**src/rtl/uart_pkg.sv**
```systemverilog
// Shared UART definitions: receiver state encoding, error-bit positions and
// the oversample-tick divisor calculation used by both RX and TX.
package uart_pkg;

    typedef enum logic [2:0] {
        IDLE,
        START,
        DATA,
        PARITY,
        STOP,
        BRK_WAIT
    } rx_state_e;

    localparam int unsigned RX_ERR_BREAK  = 0;
    localparam int unsigned RX_ERR_PARITY = 1;
    localparam int unsigned RX_ERR_FRAME  = 2;

    // Rounded clocks per sample tick, never below 1.
    function automatic int unsigned calc_divisor(input int unsigned sysclk,
                                                 input int unsigned baud,
                                                 input int unsigned os);
        int unsigned den;
        int unsigned div;
        den = baud * os;
        if (den == 0) begin
            return 1;
        end
        div = (sysclk + den / 2) / den;
        return (div < 1) ? 1 : div;
    endfunction

endpackage

```
**src/rtl/uart_baud_tick.sv**
```systemverilog
// Free-running divisor counter producing a one-cycle tick every DIVISOR clocks;
// clear restarts the count so the first tick lands DIVISOR cycles later.
module uart_baud_tick #(
    parameter int unsigned DIVISOR = 1
) (
    input  logic clk,
    input  logic rst_n,
    input  logic clear,
    output logic tick
);

    localparam int unsigned CW = $clog2(DIVISOR + 1);

    logic [CW-1:0] cnt;

    always_ff @(posedge clk or negedge rst_n) begin
        if (!rst_n) begin
            cnt  <= '0;
            tick <= 1'b0;
        end else if (clear) begin
            cnt  <= '0;
            tick <= 1'b0;
        end else if (cnt == CW'(DIVISOR - 1)) begin
            cnt  <= '0;
            tick <= 1'b1;
        end else begin
            cnt  <= cnt + CW'(1);
            tick <= 1'b0;
        end
    end

endmodule

```
**src/rtl/uart_rx_frame.sv**
```systemverilog
// Oversampling UART receiver: majority-voted bit sampling, parity/frame/break
// checking, and a one-cycle Data_Rdy strobe per completed frame.
module uart_rx_frame
    import uart_pkg::*;
#(
    parameter int unsigned SYSCLK_RATE = 100000000,
    parameter int unsigned BAUD_RATE   = 9600,
    parameter int unsigned DATA_BITS   = 8,
    parameter int unsigned PARITY_BIT  = 1,
    parameter int unsigned STOP_BITS   = 2,
    parameter int unsigned OVERSAMPLE  = 16
) (
    input  logic                 Clk,
    input  logic                 Rst,
    input  logic                 Rx,
    output logic [DATA_BITS-1:0] Data_Out,
    output logic                 Data_Rdy,
    output logic [2:0]           Rx_Error,
    output logic                 Rx_Busy
);

    localparam int unsigned DIV = calc_divisor(SYSCLK_RATE, BAUD_RATE, OVERSAMPLE);
    localparam int unsigned PW  = $clog2(OVERSAMPLE);
    localparam int unsigned BW  = 4;
    localparam int unsigned MID = OVERSAMPLE / 2;

    rx_state_e            state;
    logic                 rx_meta;
    logic                 rx_s;
    logic                 rx_prev;
    logic [1:0]           sync_vld;
    logic                 armed;
    logic                 tick;
    logic [PW-1:0]        phase;
    logic [BW-1:0]        bit_cnt;
    logic                 vote_a;
    logic                 vote_b;
    logic [DATA_BITS-1:0] shift;
    logic                 par_acc;
    logic                 par_err;
    logic                 frm_err;
    logic                 all_zero;

    logic                 start_c;
    logic                 sampling_c;
    logic                 decide_c;
    logic                 vote_c;
    logic                 brk_c;
    logic                 frm_c;
    logic [2:0]           err_c;

    // Two-flop synchronizer plus edge register; armed blocks a line held low
    // across reset release from looking like a start edge.
    always_ff @(posedge Clk or negedge Rst) begin
        if (!Rst) begin
            rx_meta  <= 1'b1;
            rx_s     <= 1'b1;
            rx_prev  <= 1'b1;
            sync_vld <= '0;
            armed    <= 1'b0;
        end else begin
            rx_meta  <= Rx;
            rx_s     <= rx_meta;
            rx_prev  <= rx_s;
            sync_vld <= {sync_vld[0], 1'b1};
            armed    <= armed | (sync_vld[1] & rx_s);
        end
    end

    uart_baud_tick #(
        .DIVISOR(DIV)
    ) u_tick (
        .clk  (Clk),
        .rst_n(Rst),
        .clear(start_c),
        .tick (tick)
    );

    assign start_c    = (state == IDLE) && armed && rx_prev && !rx_s;
    assign sampling_c = (state == START) || (state == DATA) ||
                        (state == PARITY) || (state == STOP);
    assign decide_c   = sampling_c && tick && (phase == PW'(MID + 1));
    assign vote_c     = (vote_a & vote_b) | (vote_a & rx_s) | (vote_b & rx_s);
    assign brk_c      = all_zero & ~vote_c;
    assign frm_c      = frm_err | ~vote_c;

    always_comb begin
        err_c = '0;
        if (brk_c) begin
            err_c[RX_ERR_BREAK] = 1'b1;
        end else begin
            err_c[RX_ERR_PARITY] = par_err;
            err_c[RX_ERR_FRAME]  = frm_c;
        end
    end

    // Receive FSM; phase counts sample ticks within the current bit.
    always_ff @(posedge Clk or negedge Rst) begin
        if (!Rst) begin
            state    <= IDLE;
            phase    <= '0;
            bit_cnt  <= '0;
            vote_a   <= 1'b1;
            vote_b   <= 1'b1;
            shift    <= '0;
            par_acc  <= 1'b0;
            par_err  <= 1'b0;
            frm_err  <= 1'b0;
            all_zero <= 1'b0;
            Data_Out <= '0;
            Data_Rdy <= 1'b0;
            Rx_Error <= '0;
            Rx_Busy  <= 1'b0;
        end else begin
            Data_Rdy <= 1'b0;
            if (tick && phase == PW'(MID - 1)) vote_a <= rx_s;
            if (tick && phase == PW'(MID))     vote_b <= rx_s;
            if (sampling_c && tick) begin
                phase <= (phase == PW'(OVERSAMPLE - 1)) ? '0 : phase + PW'(1);
            end

            case (state)
                IDLE: begin
                    if (start_c) begin
                        state    <= START;
                        phase    <= '0;
                        bit_cnt  <= '0;
                        par_acc  <= 1'b0;
                        par_err  <= 1'b0;
                        frm_err  <= 1'b0;
                        all_zero <= 1'b1;
                        Rx_Busy  <= 1'b1;
                    end
                end
                START: begin
                    if (decide_c) begin
                        if (vote_c) begin
                            state   <= IDLE;
                            Rx_Busy <= 1'b0;
                        end else begin
                            state <= DATA;
                        end
                    end
                end
                DATA: begin
                    if (decide_c) begin
                        shift    <= {shift[DATA_BITS-2:0], vote_c};
                        par_acc  <= par_acc ^ vote_c;
                        all_zero <= all_zero & ~vote_c;
                        if (bit_cnt == BW'(DATA_BITS - 1)) begin
                            bit_cnt <= '0;
                            state   <= (PARITY_BIT != 0) ? PARITY : STOP;
                        end else begin
                            bit_cnt <= bit_cnt + BW'(1);
                        end
                    end
                end
                PARITY: begin
                    if (decide_c) begin
                        par_err  <= (vote_c != par_acc);
                        all_zero <= all_zero & ~vote_c;
                        state    <= STOP;
                    end
                end
                STOP: begin
                    if (decide_c) begin
                        if (bit_cnt == BW'(STOP_BITS - 1)) begin
                            Data_Rdy <= 1'b1;
                            Data_Out <= brk_c ? '0 : shift;
                            Rx_Error <= err_c;
                            Rx_Busy  <= brk_c;
                            phase    <= '0;
                            state    <= brk_c ? BRK_WAIT : IDLE;
                        end else begin
                            bit_cnt  <= bit_cnt + BW'(1);
                            frm_err  <= frm_c;
                            all_zero <= brk_c;
                        end
                    end
                end
                BRK_WAIT: begin
                    // Leave only after a full bit time of continuous idle-high.
                    if (!rx_s) begin
                        phase <= '0;
                    end else if (tick) begin
                        if (phase == PW'(OVERSAMPLE - 1)) begin
                            phase   <= '0;
                            state   <= IDLE;
                            Rx_Busy <= 1'b0;
                        end else begin
                            phase <= phase + PW'(1);
                        end
                    end
                end
                default: begin
                    state   <= IDLE;
                    Rx_Busy <= 1'b0;
                end
            endcase
        end
    end

endmodule

```
**config.mk**
```make
export PLATFORM = asap7
export DESIGN_NAME = uart_rx_frame
export DESIGN_NICKNAME = d
export VERILOG_FILES = /design/src/rtl/uart_pkg.sv /design/src/rtl/uart_baud_tick.sv /design/src/rtl/uart_rx_frame.sv
export SDC_FILE = /design/constraint.sdc
export NUM_CORES = 1
export LEC_CHECK = 0
export BUFFER_PORTS_ARGS = -buffer_cell BUFx2_ASAP7_75t_R
export CORE_UTILIZATION = 25
export CORNER = BC
export DETAILED_ROUTE_END_ITERATION = 12
export PLACE_DENSITY = 0.42
export SLEW_MARGIN = 20
export SYNTH_ARGS = -nofsm -noshare
export SYNTH_HDL_FRONTEND = slang
export SYNTH_SLANG_ARGS = --single-unit
```
**constraint.sdc**
```tcl
# times in ps, capacitances in fF
create_clock -name Clk -period 187 [get_ports Clk]
set_input_delay 9.35 -clock Clk [delete_from_list [all_inputs] [get_ports Clk]]
set_output_delay 9.35 -clock Clk [all_outputs]
set_load 1 [all_outputs]
```
After elaboration in Yosys (flattened, before gate mapping)
Cells that the tools add are included.
Widths: inputs -> output; s select.
{ "word_totals": {"inputBits": 3, "output_inout_bits": 13, "wordCells": 147, "register_bits": 55} }
{ "op_classes": {"eq_ne": 26, "n_reduce_logical": 27, "bitwise": 12, "add_sub_neg": 3, "n_mux": 58} }
{ "ops": {"columns": ["operator", "n"], "rows": [
  ["$mux 4", 12],
  ["$mux 3", 11],
  ["$pmux 4 s3", 2],
  ["$mux 1", 22],
  ["$mux 10", 2],
  ["$ne 2x2->1 const B", 9],
  ["$pmux 3 s6", 1],
  ["$eq 4x4->1 const B", 3],
  ["$add 10x1->10 const B", 1],
  ["$eq 10x10->1 const B", 1],
  ["$reduce_and 10->1", 1],
  ["$reduce_and 5->1", 2],
  ["$reduce_and 3->1", 3],
  ["$reduce_and 9->1", 1],
  ["$add 4x1->4 const B", 2],
  ["$eq 4x3->1 const B", 2],
  ["$mux 8", 1],
  ["$ne 2x1->1 const B", 4],
  ["$logic_and 1x1->1", 7],
  ["$eq 3x2->1 const B", 2],
  ["$eq 3x3->1 const B", 2],
  ["$pmux 1 s2", 3],
  ["$reduce_bool 2->1", 3],
  ["$reduce_bool 3->1", 2],
  ["16 further kinds", 27]
]} }

Depth between registers and ports, before layout
Gate-level depths: netlist of run 1.
{ "depth": {"word_depth": 9, "ltp_mapped": 6} }

Cells and area by module
From an unflattened synthesis of run 1, not the netlist that was laid out.
{ "unflattened": {"hier_cells": 291, "hier_area_um2": 42.369} }
{ "modules_own_cells": {"columns": ["mod", "area_each_um2", "cells_each", "seq_area_each_um2", "n_inst"], "rows": [
  ["uart_rx_frame", 34.744, 242, 16.680, 1],
  ["uart_baud_tick", 7.625, 49, 4.170, 1]
]} }

Worst setup path after synthesis of run 1
OpenSTA, ideal clock, no wires.
{ "synth_path": {"path_type": "flip-flop to flip-flop", "start": "register u_tick.tick", "end": "register par_acc", "setup_ps": 14.7, "arrival_time_ps": 190.6, "setup_slack_ps": -18.3, "synth_period_minus_slack_ps": 205.3, "required_time_ps": 172.3, "path_stages_with_launch": 7, "cell_sequence": "DFFASRHQNx1 OR2x6 OR3x2 OR4x1 BUFx6f OAI21x1 OA21x2"} }
{ "synth_between": {"elab_chain_cells": 4} }
{ "synth_lines": {"columns": ["item", "line", "source"], "rows": [
  ["start: declaration", "uart_baud_tick.sv:9", "output logic tick"],
  ["start signal: assignment", "uart_baud_tick.sv:19", "tick <= 1'b0;"],
  ["start signal: assignment", "uart_baud_tick.sv:22", "tick <= 1'b0;"],
  ["start signal: assignment", "uart_baud_tick.sv:25", "tick <= 1'b1;"],
  ["$logic_and 1x1->1 (2 in a row)", "uart_rx_frame.sv:82", "assign decide_c = sampling_c && tick && (phase == PW'(MID + 1));"],
  ["$ne 2x2->1 (no source line)", null, null],
  ["$reduce_and 3->1 (no source line)", null, null],
  ["end signal: assignment", "uart_rx_frame.sv:148", "par_acc <= par_acc ^ vote_c;"],
  ["end: declaration", "uart_rx_frame.sv:39", "logic par_acc;"]
]} }
Every way passes these cells.
A chain may end at the register's enable or synchronous reset.

Worst setup path after layout of run 1
{ "layout_path": {"start": "register phase[0]", "end": "register Rx_Busy"} }
{ "layout_between": {"elab_chain_cells": 4, "word_cells_on_any_way": 7, "cone_classes": "5 x eq/ne; 2 x reduce/logical"} }
{ "layout_lines": {"columns": ["item", "line", "source"], "rows": [
  ["start: declaration", "uart_rx_frame.sv:34", "logic [PW-1:0] phase;"],
  ["start signal: assignment", "uart_rx_frame.sv:119", "phase <= (phase == PW'(OVERSAMPLE - 1)) ? '0 : phase + PW'(1);"],
  ["start signal: assignment", "uart_rx_frame.sv:191", "phase <= phase + PW'(1);"],
  ["$eq 4x4->1", "uart_rx_frame.sv:82", null],
  ["$logic_and 1x1->1", "uart_rx_frame.sv:82", null],
  ["$ne 2x2->1 (no source line)", null, null],
  ["$reduce_and 9->1 (no source line) (*)", null, null],
  ["end signal: assignment", "uart_rx_frame.sv:171", "Rx_Busy <= brk_c;"],
  ["end: declaration", "uart_rx_frame.sv:19", "output logic Rx_Busy"]
]} }
Every way passes the cells marked *; elsewhere a longest branch is shown, timed or not.

==> results of run 1 <==
==> power groups by stage <==
stage	clock network (mW)	logic, mW	registers [mW]
2_1_floorplan	0	0.495	0.461
3_3_place_gp	0	0.672	0.457
3_5_place_dp	0	0.673	0.456
4_1_cts	0.267	0.677	0.447
5_1_grt	0.277	0.725	0.449
6_report	0.256	0.692	0.445
==> stage by stage <==
stage | cell area (um^2) | cells | setup WS (ps) | TNS [ps]
after global placement | 52.02 | 480 | -3.782 | -14.27
after CTS | 53.92 | 496 | -6.784 | -16.30
after detailed placement | 52.02 | 480 | -3.743 | -14.61
final | 54.41 | 501 | -6.553 | -19.06
after floorplan | 44.72 | 334 | -18.06 | -106.4
after global routing | 54.41 | 501 | -11.87 | -53.46
==> worst max path at each step <==
stage | startpoint | end | slack [ps] | cells after the start
floorplan | u_tick.tick | par_acc | -18 | 6
global placement | phase[0] | bit_cnt[1] | -4 | 7
detailed placement | phase[0] | bit_cnt[2] | -4 | 7
CTS | phase[0] | Rx_Busy | -7 | 6
global route | phase[0] | Rx_Busy | -12 | 6
finish | phase[0] | Rx_Busy | -7 | 6
==> Yosys cell counts, types with 2 or more instances <==
cell,instances
OA211x2,4
AND4x1,7
OAI21x1,11
AO21x1,16
AOI21x1,11
AO32x1,5
OR3x1,11
NOR2x1,6
BUFx3,3
BUFx2,2
INVx1,32
OR2x2,7
NOR3x1,3
AND2x4,2
AND3x1,17
OR4x1,7
DFFASRHQNx1,55
OAI22x1,9
AND2x2,19
NAND2x1,14
BUFx6f,2
XOR2x2,4
OA21x2,13
==> repair_timing <==
item / CTS / global route
hold buffers: 8 / 0
pin swaps: 2 / 2
setup buffers: 0 / 5
endpoints found under the hold margin: 29 / 0
gates resized for setup: 4 / 1
endpoints found under the setup margin: 12 / 35
==> cell families (layout without fill, tap and decap cells) <==
kind of cell	after synthesis	in the layout	share of synthesized area, %
other cells	1	56	0.1035
buf+inv	43	116	5.763
simple gates	101	101	22.98
flops	55	55	49.34
compound gates	72	72	19.25
xor+xnor	5	5	1.898
fa+ha+maj	2	2	0.6556
==> area by class of cell <==
cell class                      count  share of cell area, %
Sequential cell                    55                  38.32
Multi-Input combinational cell    180                  35.13
Timing Repair Buffer               73                  11.98
Tap cell                           94                  5.038
Tie cell                           56                  4.502
Inverter                           35                  2.974
Clock buffer                        6                  1.259
Clock inverter                      2                 0.8039
==> critical path, stage by stage (launching register included) <==
cell	delay [ps]
DFFASRHQNx1	47
BUFx3	18
OR4x2	32
OR3x1	22
AO221x2	26
OR4x1	28
OAI21x1	6
==> metal layers <==
metal,GRT usage [%],wire (um),part of all wire (%)
M7,0,0,0
M6,0,0,0
M5,1.249,15,1.8
M4,1.409,40,4.8
M3,9.397,411,49
M2,11.24,372,44
==> state kept, by name, summed over array words and instances (netlist names), 2 cells and up <==
| signal | flops |
|---|---|
| phase | 4 |
| sync_vld | 2 |
| bit_cnt | 4 |
| shift | 8 |
| state | 3 |
| Rx_Error | 3 |
| u_tick.cnt | 10 |
| Data_Out | 8 |
==> out/metrics.cfg, run 1 <==
[synthesis]
synth_top_area_share_pct = 49.34
synth_cell_type_count = 42
synth.yosys.warnings = 1
synth_seq_cells = 55
yosysTopAreaCell = DFFASRHQNx1
synthArstFlopShare_pct = 100.0
syn_area_um2 = 42.25
synth_area_leaders = DFFASRHQNx1, AND2x2, AND3x1, AO21x1, INVx1
ys.flop_type = DFFASRHQNx1
synth_area_per_cell_um2 = 0.1514
synthCells = 279
ys_seq_area_share_pct = 49.34

[routing]
wl_per_cell_um = 1.675
firstDrtPassIters = 3
vias = 2961
ant_nets = 0
routed_wl_um = 839
drt_iter0_drc = 67
drcViolationCount = 0
vias_per_cell = 5.910

[floorplanning]
die_y_um = 15
rows = 47
die_w_um = 15
start_util_pct = 25.69
core_um2 = 164.5
io_pins = 16
die_area_um2 = 225.0

[flow_run]
cap_violations = 0

[sta]
fmax_ghz = 5.167
finalHoldViolCount = 1
worst-slew-pin-transition_ps = 83.11
slew_violations = 0
period_minus_slack_ps = 193.6
fin_ws_ps = -6.553
fin_crit_sh_pct = 103.5
rsz0062_at_grt = true
whs_ps = -0.02064
slew_headroom_pct = 74.03
fin_skew_ps = 3.048
final-setup-viol-count = 6

[status]
run_status = finished, violations left
violations = hold timing, setup timing

[setup_path]
reg2reg_slack_ps = -7
cp_data_arrival_time_ps = 227
r2r_end = Rx_Busy
cp-end-kind = flip-flop
critPathKind = flip-flop to flip-flop
cp_max_fo = 3
reg2reg_from = phase[0]
cp.required_ps = 220
reg2reg_depth = 6
startpoint_type = flip-flop

[pwr]
p_seq_share_pct = 32.0
pwr-share-clk_pct = 18.4
p_leak_nw = 29.35
p_int_mw = 0.8526
max-vdd-ir-drop_mv = 6.301
power.switching_mw = 0.5412
total_power_mw = 1.394
p_per_area_mw_per_mm2 = 25620
comb_power_share_pct = 49.7
netSwitchingFraction_pct = 38.83

[cts]
clock_sinks = 55
clock_latency_ps = 46
cts.htree.levels = 2
cts_tree = built
cts_inserted_buffers = 5
clk_path_buf_depth = 2
clk_pin_slew_ps = 23
cts_root_buf = BUFx4

[min_path]
hold_path.class = primary input to asynchronous set/reset pin

[final_layout]
finish.utilization_pct = 33.09
final_common_cell = TIEHIx1
multi_input_area_um2 = 19.11
fill_cells = 800
nets = 409
seq_area_um2 = 20.85
num_antenna_cells = 0
drive_gt1_share_pct = 35.87
final_cell_mix = TIEHIx1, DFFASRHQNx1, BUFx3, INVx1, BUFx2
areaGrowthSynthToFinish_pct = 28.78

[global_routing]
grt_use_total_pct = 4.777
overflow = 0
grt_max_degree = 24
grt_pass1_wl_um = 1364
grt_pass1_vias = 2711

[place]
port_buffers = 15
dp_hpwl_um = 631.6
gp_congestion = 0.5211

Power figures use the tool's default switching activity.
==> inputs of run 2 (changes only) <==
--- a/config.mk
+++ b/config.mk
@@ -6,11 +6,13 @@
 export NUM_CORES = 1
 export LEC_CHECK = 0
 export BUFFER_PORTS_ARGS = -buffer_cell BUFx2_ASAP7_75t_R
+export CELL_PAD_IN_SITES_DETAIL_PLACEMENT = 0
+export CELL_PAD_IN_SITES_GLOBAL_PLACEMENT = 1
 export CORE_UTILIZATION = 25
 export CORNER = BC
 export DETAILED_ROUTE_END_ITERATION = 12
-export PLACE_DENSITY = 0.42
-export SLEW_MARGIN = 20
+export PLACE_DENSITY = 0.48
+export SLEW_MARGIN = 10
 export SYNTH_ARGS = -nofsm -noshare
 export SYNTH_HDL_FRONTEND = slang
 export SYNTH_SLANG_ARGS = --single-unit
==> run 2 against run 1 <==
The run ends with setup timing unresolved. Via count about the same. Die area unchanged. Clock power down 9.8%. Largest power group unchanged. Highest routed layer unchanged.
==> out/metrics.cfg, run 2 (same netlist as run 1, synthesis figures left out) <==
[status]
run_status = finished, violations left  ; unchanged
violations = setup timing  ; was hold timing, setup timing

[sta]
fmax_ghz = 5.099  ; was 5.167 GHz
fin_crit_sh_pct = 104.9  ; was 103.5%
whs_ps = 6.838  ; was -0.02064 ps
rsz0062_at_grt = true  ; unchanged
final-setup-viol-count = 6  ; unchanged
period_minus_slack_ps = 196.1  ; was 193.6 ps
fin_skew_ps = 3.265  ; was 3.048 ps
finalHoldViolCount = 0  ; was 1
setup_tns_ps = -23.65  ; was -19.06 ps
fin_ws_ps = -9.131  ; was -6.553 ps
worst-slew-pin-transition_ps = 87.71  ; was 83.11 ps
slew_headroom_pct = 72.59  ; was 74.03%
slew_violations = 0  ; unchanged

[final_layout]
largest_register_ffs = 10  ; unchanged
final_common_cell = TIEHIx1  ; unchanged
top_register = u_tick.cnt  ; unchanged
final_cell_mix = TIEHIx1, DFFASRHQNx1, BUFx3, INVx1, BUFx2  ; unchanged
reg.largest.list = u_tick.cnt (10), Data_Out (8), shift (8)  ; unchanged
drive_gt1_share_pct = 37.25  ; was 35.87%
num_antenna_cells = 0  ; unchanged
areaGrowthSynthToFinish_pct = 30.26  ; was 28.78%
finish.utilization_pct = 33.47  ; was 33.09%
nets = 411  ; was 409

[pwr]
p_per_area_mw_per_mm2 = 25370  ; was 25620 mW/mm^2
p_leak_nw = 29.97  ; was 29.35 nW
max-vdd-ir-drop_mv = 6.278  ; was 6.301 mV

[floorplanning]
io_pins = 16  ; unchanged
start_util_pct = 25.69  ; unchanged
core_um2 = 164.5  ; unchanged
die_area_um2 = 225.0  ; unchanged
rows = 47  ; unchanged
die_w_um = 15  ; unchanged
die_y_um = 15  ; unchanged

[global_routing]
grt_pass1_wl_um = 1373  ; was 1364 um
grt_max_degree = 27  ; was 24
overflow = 0  ; unchanged
grt_pass1_vias = 2749  ; was 2711
grt_use_total_pct = 4.829  ; was 4.777%

[setup_path]
critPathKind = flip-flop to flip-flop  ; unchanged
cp_data_arrival_time_ps = 230  ; was 227 ps
cp.required_ps = 220  ; about the same
cp-end-kind = flip-flop  ; unchanged
startpoint_type = flip-flop  ; unchanged
cp_max_fo = 4  ; was 3

[cts]
cts_root_buf = BUFx4  ; unchanged
cts_inserted_buffers = 5  ; unchanged
clk_path_buf_depth = 2  ; unchanged
clock_latency_ps = 46  ; about the same
cts_tree = built  ; unchanged
cts.htree.levels = 2  ; unchanged
clock_sinks = 55  ; unchanged
clk_pin_slew_ps = 23  ; about the same

[place]
dp_hpwl_um = 628.2  ; was 631.6 um
port_buffers = 15  ; unchanged
gp_congestion = 0.5183  ; was 0.5211

[routing]
ant_nets = 0  ; unchanged
dr_wl_m3_um = 412  ; was 411 um
firstDrtPassIters = 3  ; unchanged
vias_per_cell = 5.896  ; was 5.910
routed_wl_um = 854  ; was 839 um
drcViolationCount = 0  ; unchanged
m4_length_um = 45  ; was 40 um
drt_iter0_drc = 92  ; was 67
vias = 2960  ; was 2961
wirelength_m2_um = 381  ; was 372 um
wl_per_cell_um = 1.701  ; was 1.675 um

[min_path]
hold_path.class = primary input to flip-flop  ; was primary input to asynchronous set/reset pin

[flow_run]
cap_violations = 0  ; unchanged

run 2: where the power goes:
group | switching, mW | leakage, nW | internal, mW
logic | 0.346 | 23.6 | 0.381
registers | 0.0474 | 5.81 | 0.391
clock network | 0.157 | 0.540 | 0.0741
total | 0.551 | 30.0 | 0.846
run 2: area by class of cell:
| type | count | area, um^2 |
|---|---|---|
| Fill cell | 814 | 109.4 |
| Sequential cell | 55 | 20.85 |
| Multi-Input combinational cell | 180 | 19.49 |
| Timing Repair Buffer | 75 | 6.969 |
| Tap cell | 94 | 2.741 |
| Tie cell | 56 | 2.449 |
| Inverter | 35 | 1.618 |
| Clock buffer | 5 | 0.5103 |
| Clock inverter | 2 | 0.4082 |
run 2: worst max-delay path, cell delays in order, from the launching register on:
cell and delay (ps):
DFFASRHQNx1 47, BUFx3 20, OR4x2 33, OR3x1 21
AO221x2 26, OR4x1 29, OAI21x1 6
run 2: worst paths after layout:
path / start / to / slack (ps) / depth (start not counted)
hold reg to reg: sync_vld[0] / sync_vld[1] / 31 / 1
min in group asynchronous: Rst / shift[2] / 7 / 5
setup / recovery: u_tick.tick / Rx_Busy / -9 / 6
setup reg to reg: u_tick.tick / Rx_Busy / -9 / 6
hold / removal: Rx / rx_meta / 7 / 5
max in group asynchronous: Rst / phase[2] / 142 / 5
run 2: routing by layer:
layer | vias up | global-route usage (%) | part of all wire, %
M7 | - | 0 | 0
M6 | 0 | 0 | 0
M5 | 0 | 1.267 | 1.8
M4 | 10 | 1.653 | 5.3
M3 | 78 | 9.182 | 48
M2 | 1709 | 11.53 | 45
M1 | 1163 | - | -
run 2: what timing repair did:
item / 4_1_cts / 5_1_grt
setup endpoints to repair: 24 / 30
pin swaps: 8 / 14
gates resized for setup: 8 / 8
hold buffers: 9 / 0
cloned: 1 / 0
setup buffers: 3 / 2
hold endpoints to repair: 30 / 0
run 2: metrics by stage:
stage                     cells  instance area [um^2]  worst slack [ps]  power, mW
final                       502                 55.04            -9.131      1.397
after global routing        502                 55.04            -15.31      1.455
after CTS                   500                 54.34            -10.49      1.386
after detailed placement    480                 52.08            -7.467      1.134
after global placement      480                 52.08            -7.192      1.136
after floorplan             334                 44.72            -18.06     0.9563
==> inputs of run 3 (changes only) <==
--- a/config.mk
+++ b/config.mk
@@ -12,6 +12,7 @@
 export CORNER = BC
 export DETAILED_ROUTE_END_ITERATION = 12
 export PLACE_DENSITY = 0.48
+export REMOVE_ABC_BUFFERS = 1
 export SLEW_MARGIN = 10
 export SYNTH_ARGS = -nofsm -noshare
 export SYNTH_HDL_FRONTEND = slang
==> run 3 against run 2 <==
The run still ends with setup timing unresolved. Largest cell class unchanged. Critical path type unchanged. Highest routed layer unchanged. First-iteration DRC count decreased by 13%. Via count down 1.4%. Combinational power increased by 0.6%. Non-clock buffer count is 3 lower. Cell count decreased by 0.40%.
==> out/metrics.cfg, run 3 (same netlist as run 1, synthesis figures left out) <==
[global_routing]
grt_pass1_wl_um = 1407  ; was 1373 um
overflow = 0  ; unchanged
grt.m2_usage_pct = 11.50  ; was 11.53%
grt_max_degree = 27  ; unchanged
grtUsagem3_pct = 9.652  ; was 9.182%
grt_use_total_pct = 4.894  ; was 4.829%
m4_usage_pct = 1.235  ; was 1.653%
grt.busiest_layer = M2  ; unchanged
grt_pass1_vias = 2785  ; was 2749

[status]
violations = setup timing  ; unchanged
run_status = finished, violations left  ; unchanged

[floorplanning]
die_area_um2 = 225.0  ; unchanged
rows = 47  ; unchanged
die_w_um = 15  ; unchanged
start_util_pct = 25.69  ; unchanged
core_um2 = 164.5  ; unchanged
die_y_um = 15  ; unchanged
io_pins = 16  ; unchanged

[flow_run]
cap_violations = 0  ; unchanged

[routing]
drcViolationCount = 0  ; unchanged
firstDrtPassIters = 3  ; unchanged
dr_wl_m3_um = 413  ; was 412 um
wirelength_m2_um = 383  ; was 381 um
wl_per_cell_um = 1.704  ; was 1.701 um
drt_iter0_drc = 80  ; was 92
ant_nets = 0  ; unchanged
vias = 2919  ; was 2960
routed_wl_um = 852  ; was 854 um
vias_per_cell = 5.838  ; was 5.896
m4_length_um = 39  ; was 45 um

[setup_path]
startpoint_type = flip-flop  ; unchanged
critPathMaxStageDelay_ps = 47  ; about the same
cp_max_fo = 3  ; was 4
crit_buf_inv = 1  ; unchanged
cp_data_arrival_time_ps = 228  ; was 230 ps
reg2reg_from = phase[0]  ; was u_tick.tick
reg2reg_slack_ps = -9  ; about the same
r2r_end = Rx_Busy  ; unchanged
cp.required_ps = 220  ; about the same
reg2reg_depth = 6  ; unchanged
cp_top_family = simple AND/OR/NAND/NOR gates  ; unchanged
critPathKind = flip-flop to flip-flop  ; unchanged
path_cells = BUFx3 -> OR4x2 -> OR3x1 -> AO221x2 -> OR4x1 -> OAI21x1  ; unchanged
cpMaxStageDelayCell = DFFASRHQNx1  ; unchanged
cp_num_cells = 6  ; unchanged
cp-end-kind = flip-flop  ; unchanged

[sta]
slew_headroom_pct = 78.44  ; was 72.59%
fmax_ghz = 5.107  ; was 5.099 GHz
fin_crit_sh_pct = 104.7  ; was 104.9%
rsz0062_at_grt = true  ; unchanged
final-setup-viol-count = 6  ; unchanged
period_minus_slack_ps = 195.8  ; was 196.1 ps
slew_violations = 0  ; unchanged
worst-slew-pin-transition_ps = 68.98  ; was 87.71 ps
fin_ws_ps = -8.819  ; was -9.131 ps
fin_skew_ps = 5.390  ; was 3.265 ps
finalHoldViolCount = 0  ; unchanged

[final_layout]
num_antenna_cells = 0  ; unchanged
seq_area_um2 = 20.85  ; unchanged
final_cell_mix = TIEHIx1, DFFASRHQNx1, BUFx3, INVx1, BUFx2  ; unchanged
fin_cells = 500  ; was 502
top_register = u_tick.cnt  ; unchanged
largest_register_ffs = 10  ; unchanged
nets = 408  ; was 411
areaGrowthSynthToFinish_pct = 28.23  ; was 30.26%
final_common_cell = TIEHIx1  ; unchanged
fill_cells = 805  ; was 814
reg.largest.list = u_tick.cnt (10), Data_Out (8), shift (8)  ; unchanged
drive_gt1_share_pct = 36.21  ; was 37.25%
multi_input_area_um2 = 19.23  ; was 19.49 um^2
finish.utilization_pct = 32.94  ; was 33.47%
final_area_um2 = 54.18  ; was 55.04 um^2

[pwr]
p_int_mw = 0.8559  ; was 0.8458 mW
netSwitchingFraction_pct = 39.07  ; was 39.43%
p_seq_share_pct = 31.3  ; was 31.4%
power.switching_mw = 0.5489  ; was 0.5507 mW
comb_power_share_pct = 52.1  ; about the same
max-vdd-ir-drop_mv = 5.076  ; was 6.278 mV
total_power_mw = 1.405  ; was 1.397 mW
pwr-share-clk_pct = 16.6  ; was 16.5%
p_leak_nw = 29.02  ; was 29.97 nW
p_per_area_mw_per_mm2 = 25930  ; was 25370 mW/mm^2

[place]
place_area_um2 = 52.02  ; was 52.08 um^2
gp_congestion = 0.5266  ; was 0.5183
post-place-cells = 480  ; unchanged
port_buffers = 15  ; unchanged
dp_hpwl_um = 657  ; was 628.2 um

[cts]
clk_pin_slew_ps = 27  ; was 23 ps
cts_tree = built  ; unchanged
cts.htree.levels = 2  ; unchanged
cts_inserted_buffers = 5  ; unchanged
clk_path_buf_depth = 2  ; unchanged
clock_sinks = 55  ; unchanged
clock_latency_ps = 49  ; was 46 ps
cts_root_buf = BUFx4  ; unchanged

[min_path]
hold_path.class = primary input to asynchronous set/reset pin  ; was primary input to flip-flop

-- run 3: how the worst max path moves through the flow --
stage,startpoint,end,slack [ps]
final,phase[0],Rx_Busy,-9
after global routing,u_tick.tick,Rx_Busy,-11
after CTS,phase[0],Rx_Busy,-7
after detailed placement,phase[0],Rx_Busy,-6
after global placement,phase[0],Rx_Busy,-5
after floorplan,state[0],Rx_Error[2],-33
-- run 3: final cells by class --
| cell class | instances | share of cell area (%) |
|---|---|---|
| tie | 56 | 4.521 |
| inverter | 35 | 3.014 |
| timing repair buffer | 72 | 11.98 |
| clock inverter | 3 | 0.5113 |
| clock buffer | 5 | 0.9419 |
| tap | 94 | 5.059 |
| multi-input combinational | 180 | 35.50 |
| sequential | 55 | 38.48 |
-- run 3: power groups by stage --
stage / Sequential [mW] / Combinational [mW] / Clock [mW]
2_1_floorplan: 0.495 / 0.437 / 0
3_3_place_gp: 0.455 / 0.696 / 0
3_5_place_dp: 0.454 / 0.695 / 0
4_1_cts: 0.445 / 0.700 / 0.245
5_1_grt: 0.445 / 0.768 / 0.257
6_report: 0.440 / 0.731 / 0.234
-- run 3: layer usage --
layer	up-vias	part of all wire [%]
M7	-	0
M6	0	0
M5	0	1.9
M4	12	4.6
M3	96	48
M2	1652	45
M1	1159	-
-- run 3: per-stage QoR --
| stage | TNS (ps) | hold WS, ps | worst slack, ps |
|---|---|---|---|
| floorplan | -529.9 | -16.44 | -33.04 |
| global placement | -31.89 | 10.61 | -5.074 |
| detailed placement | -47.56 | 10.68 | -6.051 |
| CTS | -23.22 | 5.533 | -7.010 |
| global route | -113.6 | 5.010 | -11.41 |
| finish | -20.38 | 4.332 | -8.819 |
-- run 3: repair_timing --
item,in CTS,in global routing
setup buffers,1,3
cloned,0,0
pin swaps,4,12
gates resized for setup,4,5
hold endpoints to repair,18,0
setup endpoints to repair,22,32
hold buffers,8,0
-- run 3: worst register-to-register path, stage by stage, from the launching register on --
cell and delay, ps:
DFFASRHQNx1 47, BUFx3 19, OR4x2 33, OR3x1 22, AO221x2 27, OR4x1 29, OAI21x1 7
